`src/rtl/pipe_stage_reg_pkg.sv`:
```
// Shared types and defaults for the registered valid/ready pipeline stage.
// Holds the occupancy state encoding and the default datapath width.
package pipe_stage_reg_pkg;

    localparam int PSR_DEF_WIDTH = 32;

    typedef enum logic [1:0] {
        EMPTY = 2'd0,
        ONE   = 2'd1,
        TWO   = 2'd2
    } psr_state_e;

endpackage

```
`src/rtl/pipe_stage_reg_if.sv`:
```
// Valid/ready handshake bundle for one side of a pipeline stage.
// The master drives valid and data, and the slave drives ready.
interface pipe_stage_reg_if
    import pipe_stage_reg_pkg::*;
#(
    parameter int WIDTH = PSR_DEF_WIDTH
) ();
    logic             valid;
    logic [WIDTH-1:0] data;
    logic             ready;

    modport master (output valid, output data, input ready);
    modport slave  (input valid, input data, output ready);
endinterface

```
`src/rtl/pipe_data_reg.sv`:
```
// One WIDTH-bit data slice with a load enable and an asynchronous reset to RESET_VALUE.
// It is used for both the main register and the skid register of the stage.
module pipe_data_reg
    import pipe_stage_reg_pkg::*;
#(
    parameter int               WIDTH       = PSR_DEF_WIDTH,
    parameter logic [WIDTH-1:0] RESET_VALUE = '0
) (
    input  logic             clk,
    input  logic             rst_n,
    input  logic             ld,
    input  logic [WIDTH-1:0] d,
    output logic [WIDTH-1:0] q
);
    always_ff @(posedge clk or negedge rst_n) begin
        if (!rst_n)  q <= RESET_VALUE;
        else if (ld) q <= d;
    end
endmodule

```
`src/rtl/pipe_stage_reg.sv`:
```
// Fully registered two-entry pipeline stage built from a main register and a skid register.
// in_ready and out_valid come straight from flops, so no combinational path runs from ready to ready.
module pipe_stage_reg
    import pipe_stage_reg_pkg::*;
#(
    parameter int               WIDTH       = PSR_DEF_WIDTH,
    parameter logic [WIDTH-1:0] RESET_VALUE = '0
) (
    input  logic                     clk,
    input  logic                     rst_n,
    input  logic                     flush,
    pipe_stage_reg_if.slave          up,
    pipe_stage_reg_if.master         dn
);
    psr_state_e       state;
    logic             out_valid_q;
    logic             in_ready_q;
    logic             in_fire;
    logic             out_fire;
    logic             main_ld;
    logic             skid_ld;
    logic [WIDTH-1:0] main_d;
    logic [WIDTH-1:0] main_q;
    logic [WIDTH-1:0] skid_q;

    assign in_fire  = up.valid & in_ready_q;
    assign out_fire = out_valid_q & dn.ready;

    assign up.ready = in_ready_q;
    assign dn.valid = out_valid_q;
    assign dn.data  = main_q;

    // A flush blocks every data load; the registers keep stale contents behind out_valid=0.
    always_comb begin
        main_ld = 1'b0;
        skid_ld = 1'b0;
        main_d  = up.data;
        if (!flush) begin
            unique case (state)
                EMPTY: main_ld = in_fire;
                ONE: begin
                    main_ld = in_fire & out_fire;
                    skid_ld = in_fire & ~out_fire;
                end
                TWO: begin
                    main_ld = out_fire;
                    main_d  = skid_q;
                end
                default: ;
            endcase
        end
    end

    always_ff @(posedge clk or negedge rst_n) begin
        if (!rst_n) begin
            state       <= EMPTY;
            out_valid_q <= 1'b0;
            in_ready_q  <= 1'b1;
        end else if (flush) begin
            state       <= EMPTY;
            out_valid_q <= 1'b0;
            in_ready_q  <= 1'b1;
        end else begin
            unique case (state)
                EMPTY: if (in_fire) begin
                    state       <= ONE;
                    out_valid_q <= 1'b1;
                    in_ready_q  <= 1'b1;
                end
                ONE: begin
                    if (in_fire && !out_fire) begin
                        state       <= TWO;
                        out_valid_q <= 1'b1;
                        in_ready_q  <= 1'b0;
                    end else if (!in_fire && out_fire) begin
                        state       <= EMPTY;
                        out_valid_q <= 1'b0;
                        in_ready_q  <= 1'b1;
                    end
                end
                TWO: if (out_fire) begin
                    state       <= ONE;
                    out_valid_q <= 1'b1;
                    in_ready_q  <= 1'b1;
                end
                default: begin
                    state       <= EMPTY;
                    out_valid_q <= 1'b0;
                    in_ready_q  <= 1'b1;
                end
            endcase
        end
    end

    pipe_data_reg #(.WIDTH(WIDTH), .RESET_VALUE(RESET_VALUE)) u_main (
        .clk   (clk),
        .rst_n (rst_n),
        .ld    (main_ld),
        .d     (main_d),
        .q     (main_q)
    );

    pipe_data_reg #(.WIDTH(WIDTH), .RESET_VALUE(RESET_VALUE)) u_skid (
        .clk   (clk),
        .rst_n (rst_n),
        .ld    (skid_ld),
        .d     (up.data),
        .q     (skid_q)
    );
endmodule

```
`src/flat_wrapper.sv`:
```
// flat-port wrapper written by rule: the top's interface ports become plain ports
module pipe_stage_reg_flat import pipe_stage_reg_pkg::*;
#(
    parameter int               WIDTH       = PSR_DEF_WIDTH,
    parameter logic [WIDTH-1:0] RESET_VALUE = '0
)
  (clk, rst_n, flush, up_valid, up_data, up_ready, dn_valid, dn_data, dn_ready);
  pipe_stage_reg_if #(.WIDTH(WIDTH)) up_i ();
  pipe_stage_reg_if #(.WIDTH(WIDTH)) dn_i ();
  input  logic clk;
  input  logic rst_n;
  input  logic flush;
  input wire logic [$bits(up_i.valid)-1:0] up_valid;
  input wire logic [$bits(up_i.data)-1:0] up_data;
  output wire logic [$bits(up_i.ready)-1:0] up_ready;
  output wire logic [$bits(dn_i.valid)-1:0] dn_valid;
  output wire logic [$bits(dn_i.data)-1:0] dn_data;
  input wire logic [$bits(dn_i.ready)-1:0] dn_ready;
  assign up_i.valid = up_valid;
  assign up_i.data = up_data;
  assign up_ready = up_i.ready;
  assign dn_valid = dn_i.valid;
  assign dn_data = dn_i.data;
  assign dn_i.ready = dn_ready;
  pipe_stage_reg #(.WIDTH(WIDTH), .RESET_VALUE(RESET_VALUE)) u_core (.clk(clk), .rst_n(rst_n), .flush(flush), .up(up_i), .dn(dn_i));
endmodule
```
`config.mk`:
```
export PLATFORM = asap7
export DESIGN_NAME = pipe_stage_reg_flat
export DESIGN_NICKNAME = d
export VERILOG_FILES = /design/src/rtl/pipe_stage_reg_pkg.sv /design/src/rtl/pipe_stage_reg_if.sv /design/src/rtl/pipe_data_reg.sv /design/src/rtl/pipe_stage_reg.sv /design/src/flat_wrapper.sv
export SDC_FILE = /design/constraint.sdc
export NUM_CORES = 1
export LEC_CHECK = 0
export CAP_MARGIN = 0
export CORE_UTILIZATION = 25
export CORNER = WC
export DETAILED_ROUTE_END_ITERATION = 7
export DONT_BUFFER_PORTS = 1
export SLEW_MARGIN = 30
export SYNTH_ARGS = -nofsm -noshare
export SYNTH_HDL_FRONTEND = slang
export SYNTH_HIERARCHICAL = 1
export SYNTH_MINIMUM_KEEP_SIZE = 0
export SYNTH_SLANG_ARGS = --single-unit
```
`constraint.sdc`:
```
# times in ps, capacitances in fF
create_clock -name clk -period 640 [get_ports clk]
set_clock_uncertainty 15 [all_clocks]
set_input_delay 32 -clock clk [delete_from_list [all_inputs] [get_ports clk]]
set_output_delay 32 -clock clk [all_outputs]
set_load 0.5 [all_outputs]
```
==> results of run 1 <==
cell type report:
cell class,instances,area (um2)
multi-input combinational,216,22.3
fill,998,148
timing repair buffer,114,8.62
tap,108,3.15
inverter,70,3.16
sequential,68,25.8
clock buffer,14,1.52
clock inverter,1,0.0729
tie,68,2.97
power groups by stage:
stage / clock network, W / registers [W] / logic (W)
finish: 0.0000664 / 0.000191 / 0.000163
floorplan: 0 / 0.000188 / 0.000124
CTS: 0.0000687 / 0.000191 / 0.000163
detailed placement: 0 / 0.000193 / 0.000127
global placement: 0 / 0.000192 / 0.000125
global route: 0.0000718 / 0.000194 / 0.000173
worst max-delay path, cell delays in order, from the launching register on:
cell	delay [ps]
DFFASRHQNx1_ASAP7_75t_R	134
INVx3_ASAP7_75t_R	35
AND3x1_ASAP7_75t_R	42
AND3x2_ASAP7_75t_R	45
BUFx2_ASAP7_75t_R	98
NOR2x1_ASAP7_75t_R	44
AO21x2_ASAP7_75t_R	45
BUFx2_ASAP7_75t_R	30
state kept, by name (all words and copies together), names as in the netlist:
name             flops
u_core/up.ready      1
u_core/state         2
u_core/u_skid/q     32
u_core/u_main/q     32
u_core/dn.valid      1
cell usage after synthesis, drive strengths merged:
cell type  number  area share
BUF            20       0.069
INV            70       0.057
AO221           1      0.0029
AO21           99        0.18
AND2           35       0.086
OAI22           2      0.0053
AND4            2      0.0040
OR4             1      0.0018
AO22            1      0.0024
TIEHI           3      0.0024
NOR2           64        0.10
OAI21           1      0.0021
OR3             1      0.0018
NAND2           2      0.0032
OA21            1      0.0018
OA211           1      0.0021
DFFASRHQN      68        0.47
AND3            5       0.010
metal layers:
layer  global-route usage  routed length, um
M7                      0                  0
M3                 0.0964                513
M4                 0.0205                 83
M2                  0.102                428
M5                 0.0161                 41
M6                      0                  0
repair_timing:
item | CTS | global route
hold endpoints to repair | 136 | 0
setup buffers | 0 | 0
hold buffers | 110 | 0
worst paths after layout:
check	startpoint	to	slack, ps
worst max-delay path	u_core/state[0]	u_core/u_skid/q[12]	130
worst max register to register	u_core/state[0]	u_core/u_skid/q[12]	130
max in group asynchronous	rst_n	u_core/up.ready	499
worst min register to register	u_core/u_main/q[29]	u_core/u_main/q[29]	100
min in group asynchronous	rst_n	u_core/u_main/q[19]	17
worst min-delay path	up_data[1]	u_core/u_skid/q[1]	7
through the flow:
stage | setup slack, ps | power [W] | cells | utilization | instance area, um2
global placement | 152 | 0.000317 | 534 | 0.268 | 57.8
detailed placement | 143 | 0.000319 | 534 | 0.268 | 57.8
CTS | 136 | 0.000422 | 659 | 0.313 | 67.6
finish | 130 | 0.000420 | 659 | 0.313 | 67.6
floorplan | 231 | 0.000312 | 442 | - | 58.0
global route | 113 | 0.000438 | 659 | 0.313 | 67.6
kinds of logic after synthesis:
group	after synthesis	synth area share
flops	68	0.467
buf+inv	90	0.126
simple gates	110	0.209
other cells	3	0.00238
compound gates	106	0.196
==> results summary, run 1 <==
The cell count after synthesis came out at 377. The number of H-tree levels came out at 3. The x dimension of the die is 16.9 um.

The final setup violation count came out at 0. The run finished with clean final reports. The top cell types in the final layout, fill and taps aside, are BUFx2_ASAP7_75t_R, AO21x2_ASAP7_75t_R, DFFASRHQNx1_ASAP7_75t_R, TIEHIx1_ASAP7_75t_R, INVx1_ASAP7_75t_R. Clock-pin slew was measured on the worst setup and hold paths at 32 ps. The transition time at the pin with the least slew margin is 201 ps.

Headroom to the max-slew limit came out at 0.371. The number of cells traversed by the worst hold path is 4. The unique cell type count in the Yosys netlist came out at 28. After synthesis the netlist holds a flip-flop and latch count of 68. The total global-route track usage is 0.0481. Buffers inserted during clock tree synthesis total 9. The portion of total power attributed to combinational logic is 0.387. Setup repair after global routing left no endpoint under its margin. The wire length of the first global-routing pass is 1.76 mm. The area of the die came out at 284 um2.

The y dimension of the die came out at 16.9 um. In this run the core area contains 54 standard-cell rows. The worst setup path is of the reg -> reg kind. The mean cell area of the mapped netlist came out at 0.146 um2.

The leakage power total is 696 nW. The final-report max-slew violation count is 0. The worst hold slack across all endpoints came out at 7.16 ps. The kind of end point of the critical path is a flip-flop. The synthesis-to-finish area growth came out at 22.5%. The cell-internal power is 0.000289 W. The worst setup path is launched from a flip-flop. The share of layout cells above drive strength 1 came out at 0.474. The count of endpoints failing hold in the final timing report is 0. The library cell used most frequently in the layout, excluding fill and tap cells, is BUFx2_ASAP7_75t_R. For this run, the top clock speed supported by timing is 1960 MHz. During I/O placement, the number of pins put on the boundary was 71.

The analysis attributes to net switching a power of 0.000130 W. The final sum of negative setup slack is 0 ps. The total half-perimeter wirelength after legalization and detailed placement is 681 um.

The remaining global-route overflow came out at 0. The standard cell core area is 216 um2. The sum of routed wire length over all layers is 1.07 mm.

The via count of the first global-routing pass is 3,701. The quantity of I/O buffers inserted on ports came out at 0. The total standard cell area after synthesis is 55.2 um2. The worst-case reg-to-reg path depth came out at 7.

The largest buffer count on any clock path is 2. The iteration-0 DRC count of the detailed router is 32. The final critical path time including I/O delays and setup is 510 ps.

The clock power share came out at 0.158. The share of the yosys chip area belonging to registers came out at 0.467. TritonCTS built the clock tree. The power per cell area came out at 6210 mW/mm2.

The maximum fanout encountered on the critical timing path came out at 28. The CTS sink count is 68. The CTS root buffer is BUFx4_ASAP7_75t_R. The share of total power dissipated in sequential elements is 0.454. Entering global routing, the biggest net connects 69 pins.

The ratio of final minimum period to clock period came out at 0.796. Routability-driven placement finished with a final weighted congestion of 0.510. The path class of the tightest hold or removal check is in -> reg. The number of search-and-repair iterations in the first detailed-routing pass is 3.

At the worst endpoint, the arrival time is 580 ps. In the final design database the tool counted 584 nets. Once detail routing completed, the nets flagged for antenna violations numbered 0. The tool flagged a number of max-cap violations equal to 0. The maximum resistive drop on vdd came out at 0.00112 V. Detailed routing inserted a total of 3,634 vias.

The diode insertion count for antenna repair is 0. Of the total power, the share spent switching nets is 0.311. After detailed routing, the average wire length per cell comes to 1.62 um. The starting density of the core came out at 0.256.

The Yosys step of the flow raised 35 warnings. For the worst-skew pair, the clock arrives at the later sink with an insertion delay of 90 ps. The detailed-route vias per instance is 5.51.

The worst endpoint required time came out at 710 ps. For this run, design rule violations remaining after detail routing come to 0.
(Power assumes the default switching activity.)
==> run 2: changes to the inputs <==
==> constraint.sdc (replaced) <==
# times in ps, capacitances in fF
create_clock -name clk -period 500 [get_ports clk]
set_clock_uncertainty 15 [all_clocks]
set_input_delay 25 -clock clk [delete_from_list [all_inputs] [get_ports clk]]
set_output_delay 25 -clock clk [all_outputs]
set_load 0.5 [all_outputs]
==> results summary, run 2 (synthesis results as in run 1) <==
The final critical path time including I/O delays and setup is 474 ps (was 510 ps). The number of top-level pins is 71 (unchanged). The sum of routed wire length over all layers is 1.14 mm (was 1.07 mm). The wire length of the first global-routing pass came out at 1.80 mm (was 1.76 mm). The reg-to-reg startpoint is u_core/state[0] (unchanged).

The register share of total power came out at 0.442 (was 0.454). The largest net degree at the start of global routing is 69 (unchanged). The portion of total power attributed to combinational logic is 0.387 (about the same). The worst endpoint required time came out at 571 ps (was 710 ps). The count of endpoints failing hold in the final timing report is 0 (unchanged). The final sum of negative setup slack is 0 ps (unchanged). The CTS tree is done (unchanged). The largest buffer count on any clock path came out at 2 (unchanged). The number of cells traversed by the worst hold path is 4 (unchanged). The routability congestion estimate is 0.501 (was 0.510). The clock-pin transition on the worst setup and hold timing paths is 37 ps (was 32 ps). Registers with the highest flip-flop counts: u_core/u_main/q: 32 flops, u_core/u_skid/q: 32 flops, u_core/state: 2 flops (unchanged). The remaining antenna violation count after routing came out at 0 (unchanged). The number of H-tree levels is 3 (unchanged). The total clock buffers created by CTS came out at 9 (unchanged). The total global-route track usage came out at 0.0500 (was 0.0481). The y dimension of the die came out at 16.9 um (unchanged).

The path type of the worst min-delay path was in -> reg (unchanged). The per-cell routed wire length is 1.63 um (was 1.62 um). The detailed-route vias per instance is 5.57 (was 5.51).

The minimum setup slack among reg-to-reg paths is 26 ps (was 130 ps). The standard cell core area is 216 um2 (unchanged). The cell row count came out at 54 (unchanged).

The layout net count is 624 (was 584). The worst hold path endpoint is u_core/u_main/q[31] (was u_core/u_skid/q[1]). Leading cell types in the layout, fill and taps excluded: BUFx2_ASAP7_75t_R, AO21x2_ASAP7_75t_R, DFFASRHQNx1_ASAP7_75t_R, TIEHIx1_ASAP7_75t_R, INVx1_ASAP7_75t_R (unchanged). The transition time at the pin with the least slew margin is 204 ps (was 201 ps).

The iteration-0 DRC count of the detailed router came out at 40 (was 32). The starting density of the core is 0.256 (unchanged). Unrepaired setup endpoints after global routing: false (unchanged). The switching power total is 0.000173 W (was 0.000130 W).

The area of the die came out at 284 um2 (unchanged). The total half-perimeter wirelength after legalization and detailed placement came out at 700 um (was 681 um). The CTS sink count is 68 (unchanged). The class of the most critical setup path is reg -> reg (unchanged). The maximum fanout encountered on the critical timing path came out at 28 (unchanged). The clock power share came out at 0.172 (was 0.158).

The start point of the worst hold path is up_data[31] (was up_data[1]). The number of vias after detailed routing is 3,899 (was 3,634). The insertion delay of the later-clocked pin in the worst-skew pair came to 93 ps (was 90 ps). The remaining global-route overflow is 0 (unchanged).

The achievable frequency is 2110 MHz (was 1960 MHz). The first element of the critical path was u_core/state[0] (unchanged). The DRC violation count after routing is 0 (unchanged).

The number of search-and-repair iterations in the first detailed-routing pass came to 2 (was 3). The final setup violation count is 0 (unchanged). The power per cell area came out at 7780 mW/mm2 (was 6210 mW/mm2). The kind of end point of the critical path is a flip-flop (unchanged). The net switching share of the total power came out at 0.314 (was 0.311). The post-placement cell count came out at 535 (was 534).

The max-slew headroom at the worst pin came out at 0.362 (was 0.371). The x dimension of the die is 16.9 um (unchanged). The leakage power total came to 746 nW (was 696 nW). The maximum resistive drop on vdd came out at 0.00180 V (was 0.00112 V). Status: completed (unchanged). The share of layout cells above drive strength 1 came out at 0.510 (was 0.474). The post-CTS setup repair buffer count is 0 (unchanged). The number of maximum-capacitance constraint violations came out at 0 (unchanged). The utilization of the core after routing came out at 0.329 (was 0.313). The number of standard cells in the final layout excluding fillers is 700 (was 659). The endpoint of the worst-slack reg-to-reg timing path is u_core/u_skid/q[12] (unchanged). The CTS root buffer is BUFx4_ASAP7_75t_R (unchanged). The most common cell after layout, fill and taps aside was BUFx2_ASAP7_75t_R (unchanged). The via count of the first global-routing pass is 3,745 (was 3,701). The final-report max-slew violation count came out at 0 (unchanged). The quantity of I/O buffers inserted on ports came out at 0 (unchanged). The nature of the critical path startpoint was a flip-flop (unchanged). The data arrival at the endpoint of the critical path is 545 ps (was 580 ps). The worst-case reg-to-reg path depth came out at 7 (unchanged). The cell-internal power is 0.000378 W (was 0.000289 W). The synthesis-to-finish area growth is 28.4% (was 22.5%). The ratio of final minimum period to clock period is 0.948 (was 0.796). The diode insertion count for antenna repair came out at 0 (unchanged).
run 2: changes by cell type in the layout (fill, tap and decap cells not counted), sizes merged:
cell / previous run / this run
BUF: 128 / 166
INV: 71 / 74
run 2: power groups by stage:
stage,clock [W],combinational (W),sequential (W)
finish,0.0000949,0.000213,0.000244
global route,0.000103,0.000227,0.000247
CTS,0.0000982,0.000210,0.000244
detailed placement,0,0.000164,0.000246
global placement,0,0.000161,0.000246
floorplan,0,0.000158,0.000241
run 2: worst max-delay path, cell delays in order, from the launching register on:
cell and delay (ps):
DFFASRHQNx1_ASAP7_75t_R 135, INVx3_ASAP7_75t_R 33, AND3x1_ASAP7_75t_R 41, AND3x2_ASAP7_75t_R 47
BUFx3_ASAP7_75t_R 75, NOR2x1_ASAP7_75t_R 35, AO21x2_ASAP7_75t_R 43, BUFx2_ASAP7_75t_R 30
run 2: how the worst max path moves through the flow:
stage                                endpoint  cells past startpoint
final                     u_core/u_skid/q[12]                      7
after global routing      u_core/u_skid/q[14]                      7
after CTS                 u_core/u_main/q[13]                      7
after detailed placement  u_core/u_main/q[12]                      7
after global placement    u_core/u_main/q[13]                      7
after floorplan           u_core/u_main/q[20]                      8
run 2: final cells by class:
cell class              count  area, um2
clock buffers              12       1.50
repair buffers            154       11.6
inverters                  70       3.16
fillers                  1016        145
multi-input cells         216       22.3
clock inverters             4      0.350
flip-flops and latches     68       25.8
well taps                 108       3.15
tie cells                  68       2.97
run 2: repair_timing:
| item | in CTS | in global routing |
|---|---|---|
| hold endpoints to repair | 136 | 38 |
| hold buffers | 111 | 38 |
| setup endpoints to repair | 0 | 0 |
run 2: stage by stage:
stage / total power, W / hold WS (ps) / worst slack [ps] / instance area [um2]
2_1_floorplan: 0.000399 / -32.8 / 90.8 / 58.0
5_1_grt: 0.000578 / 0.0981 / 16.2 / 70.9
6_report: 0.000552 / 5.83 / 25.9 / 70.9
4_1_cts: 0.000552 / -29.4 / 30.1 / 68.1
3_5_place_dp: 0.000410 / -13.9 / 38.4 / 58.0
3_3_place_gp: 0.000407 / -14.0 / 45.2 / 58.0
run 2: routing by layer:
layer	vias to the layer above	routed length [um]	global-route usage
M7	-	0	0
M6	0	0	0
M5	0	33	0.0129
M4	50	93	0.0220
M3	207	568	0.103
M2	2125	442	0.106
M1	1517	-	-
==> run 3: changes to the inputs <==
--- a/config.mk
+++ b/config.mk
@@ -10,6 +10,7 @@
 export CORNER = WC
 export DETAILED_ROUTE_END_ITERATION = 7
 export DONT_BUFFER_PORTS = 1
+export PLACE_DENSITY_LB_ADDON = 0.2
 export SLEW_MARGIN = 30
 export SYNTH_ARGS = -nofsm -noshare
 export SYNTH_HDL_FRONTEND = slang
==> results summary, run 3 (synthesis results as in run 1) <==
The overall power consumption came out at 0.000554 W (was 0.000552 W). The total global-route track usage came out at 0.0507 (was 0.0500). The worst-case reg-to-reg path depth is 7 (unchanged). The number of top-level pins came out at 71 (unchanged). The largest incremental delay on the critical path is 136 ps (was 135 ps). The cell row count is 54 (unchanged). The number of vias after detailed routing is 3,889 (was 3,899). The logic depth of the worst path, buffers included is 7 (unchanged).

The diode insertion count for antenna repair is 0 (unchanged). The achievable frequency came to 2190 MHz (was 2110 MHz). The via count of the first global-routing pass is 3,666 (was 3,745). The transition time at the pin with the least slew margin is 164 ps (was 204 ps).

The quantity of I/O buffers inserted on ports is 0 (unchanged). Unrepaired setup endpoints after global routing: false (unchanged). The share of layout cells above drive strength 1 came out at 0.514 (was 0.510). The final sum of negative setup slack was 0 ps (unchanged).

The per-cell routed wire length came out at 1.63 um (about the same). The endpoint of the worst-slack reg-to-reg timing path is u_core/u_skid/q[14] (was u_core/u_skid/q[12]). The number of standard cells in the final layout excluding fillers is 705 (was 700).

The remaining antenna violation count after routing is 0 (unchanged). The layout net count is 629 (was 624). Registers with the highest flip-flop counts: u_core/u_main/q: 32 flops, u_core/u_skid/q: 32 flops, u_core/state: 2 flops (unchanged).

The post-CTS setup repair buffer count came out at 0 (unchanged). The synthesis-to-finish area growth came to 29.5% (was 28.4%). The highest-delay cell along the critical path is DFFASRHQNx1_ASAP7_75t_R (unchanged).

The CTS tree is done (unchanged). The maximum resistive drop on vdd is 0.00129 V (was 0.00180 V). The max-slew headroom at the worst pin is 0.489 (was 0.362).

The minimum setup slack among reg-to-reg paths is 44 ps (was 26 ps). The number of H-tree levels came out at 3 (unchanged). The largest net degree at the start of global routing is 69 (unchanged). The most common cell after layout, fill and taps aside is BUFx2_ASAP7_75t_R (unchanged).

The worst path buffer plus inverter count is 3 (unchanged). The total clock buffers created by CTS came out at 9 (unchanged). The total M3 wirelength after detailed routing is 537 um (was 568 um). The ratio of final minimum period to clock period is 0.913 (was 0.948). The gate family responsible for the most delay along the worst path is flip-flops (was buffers and inverters).

The final setup violation count came out at 0 (unchanged). The area of the die came out at 284 um2 (unchanged). The M4 routed wirelength was 60 um (was 93 um).

The worst endpoint required time is 573 ps (was 571 ps). The wire length of the first global-routing pass is 1.82 mm (was 1.80 mm). The y dimension of the die came to 16.9 um (unchanged).

The number of maximum-capacitance constraint violations is 0 (unchanged). The total half-perimeter wirelength after legalization and detailed placement came out at 680 um (was 700 um). The detailed-route vias per instance is 5.52 (was 5.57). The CTS root buffer is BUFx4_ASAP7_75t_R (unchanged).

The count of endpoints failing hold in the final timing report came out at 0 (unchanged). The path type of the worst min-delay path is in -> reg (unchanged). The leakage power total is 762 nW (was 746 nW). The starting density of the core came out at 0.256 (unchanged). The routability congestion estimate is 0.509 (was 0.501). The number of cells traversed by the worst hold path came out at 4 (unchanged). The utilization of the core after routing came out at 0.331 (was 0.329). The kind of end point of the critical path is a flip-flop (unchanged). The x dimension of the die came to 16.9 um (unchanged). The maximum fanout encountered on the critical timing path is 32 (was 28). The nature of the critical path startpoint is a flip-flop (unchanged).

The number of hold buffers added after cts was 112 (was 111). The largest buffer count on any clock path is 2 (unchanged). The CTS sink count came out at 68 (unchanged). The final-report max-slew violation count is 0 (unchanged).

The topmost layer with routed signal wires was M5 (unchanged). The post-placement cell count came out at 536 (was 535). The class of the most critical setup path is reg -> reg (unchanged).

The DRC violation count after routing was 0 (unchanged). Status: completed (unchanged). The reg-to-reg startpoint is u_core/state[0] (unchanged). The standard cell core area came to 216 um2 (unchanged). The sum of routed wire length over all layers is 1.15 mm (was 1.14 mm). The last element of the critical path is u_core/u_skid/q[14] (was u_core/u_skid/q[12]). The final critical path time including I/O delays and setup is 456 ps (was 474 ps). The insertion delay of the later-clocked pin in the worst-skew pair is 93 ps (about the same).

Cells along the critical path: INVx3, AND3x1, AND3x2, BUFx5, NOR2x1, AO21x2, BUFx2 (was INVx3, AND3x1, AND3x2, BUFx3, NOR2x1, AO21x2, BUFx2). The M2 layer wirelength in the final routing came out at 503 um (was 442 um). The smallest setup slack after layout came out at 43.7 ps (was 25.9 ps). The data arrival at the endpoint of the critical path is 530 ps (was 545 ps). The first element of the critical path is u_core/state[0] (unchanged). The post-placement worst setup slack came out at 57.4 ps (was 38.4 ps). The number of search-and-repair iterations in the first detailed-routing pass came out at 3 (was 2).

The iteration-0 DRC count of the detailed router is 79 (was 40). Leading cell types in the layout, fill and taps excluded: BUFx2_ASAP7_75t_R, AO21x2_ASAP7_75t_R, DFFASRHQNx1_ASAP7_75t_R, TIEHIx1_ASAP7_75t_R, INVx1_ASAP7_75t_R (unchanged). The remaining global-route overflow came out at 0 (unchanged).

The power per cell area came out at 7740 mW/mm2 (was 7780 mW/mm2). The clock-pin transition on the worst setup and hold timing paths came out at 36 ps (was 37 ps).
[run 3: final cells by class]
cell class / instances / area (um2)
Fill cell: 1028 / 144
Sequential cell: 68 / 25.8
Multi-Input combinational cell: 216 / 22.3
Timing Repair Buffer: 159 / 12.2
Inverter: 70 / 3.16
Tap cell: 108 / 3.15
Tie cell: 68 / 2.97
Clock buffer: 12 / 1.50
Clock inverter: 4 / 0.350
[run 3: worst register-to-register path, delay by kind of cell, from the launching register on]
family / cells / stage delay [ps]
flops: 1 / 136
simple gates: 3 / 130
buf+inv: 3 / 130
compound gates: 1 / 42
[run 3: metal layers]
layer  track usage  vias to the layer above
M7               0                        -
M3          0.0949                      160
M2           0.117                     2154
M6               0                        0
M1               -                     1527
M5          0.0224                        0
M4          0.0145                       48
[run 3: how the worst min path moves through the flow]
stage / from / end / slack (ps)
global route: up_data[18] / u_core/u_skid/q[18] / 0.08
finish: up_data[18] / u_core/u_skid/q[18] / 7
detailed placement: rst_n / u_core/up.ready / -19
floorplan: rst_n / u_core/up.ready / -33
CTS: up_data[26] / u_core/u_skid/q[26] / -31
global placement: rst_n / u_core/up.ready / -23
[run 3: where the power goes]
part	leakage, nW	switching [W]	internal [W]
logic	572	0.0000826	0.000131
clock network	32.3	0.0000490	0.0000469
registers	158	0.0000419	0.000201
total	762	0.000173	0.000380
[run 3: through the flow]
| step | area [um2] | hold slack [ps] |
|---|---|---|
| final | 71.5 | 7.21 |
| after global routing | 71.5 | 0.0785 |
| after CTS | 68.3 | -30.7 |
| after detailed placement | 58.1 | -18.6 |
| after global placement | 58.1 | -22.8 |
| after floorplan | 58.0 | -32.8 |
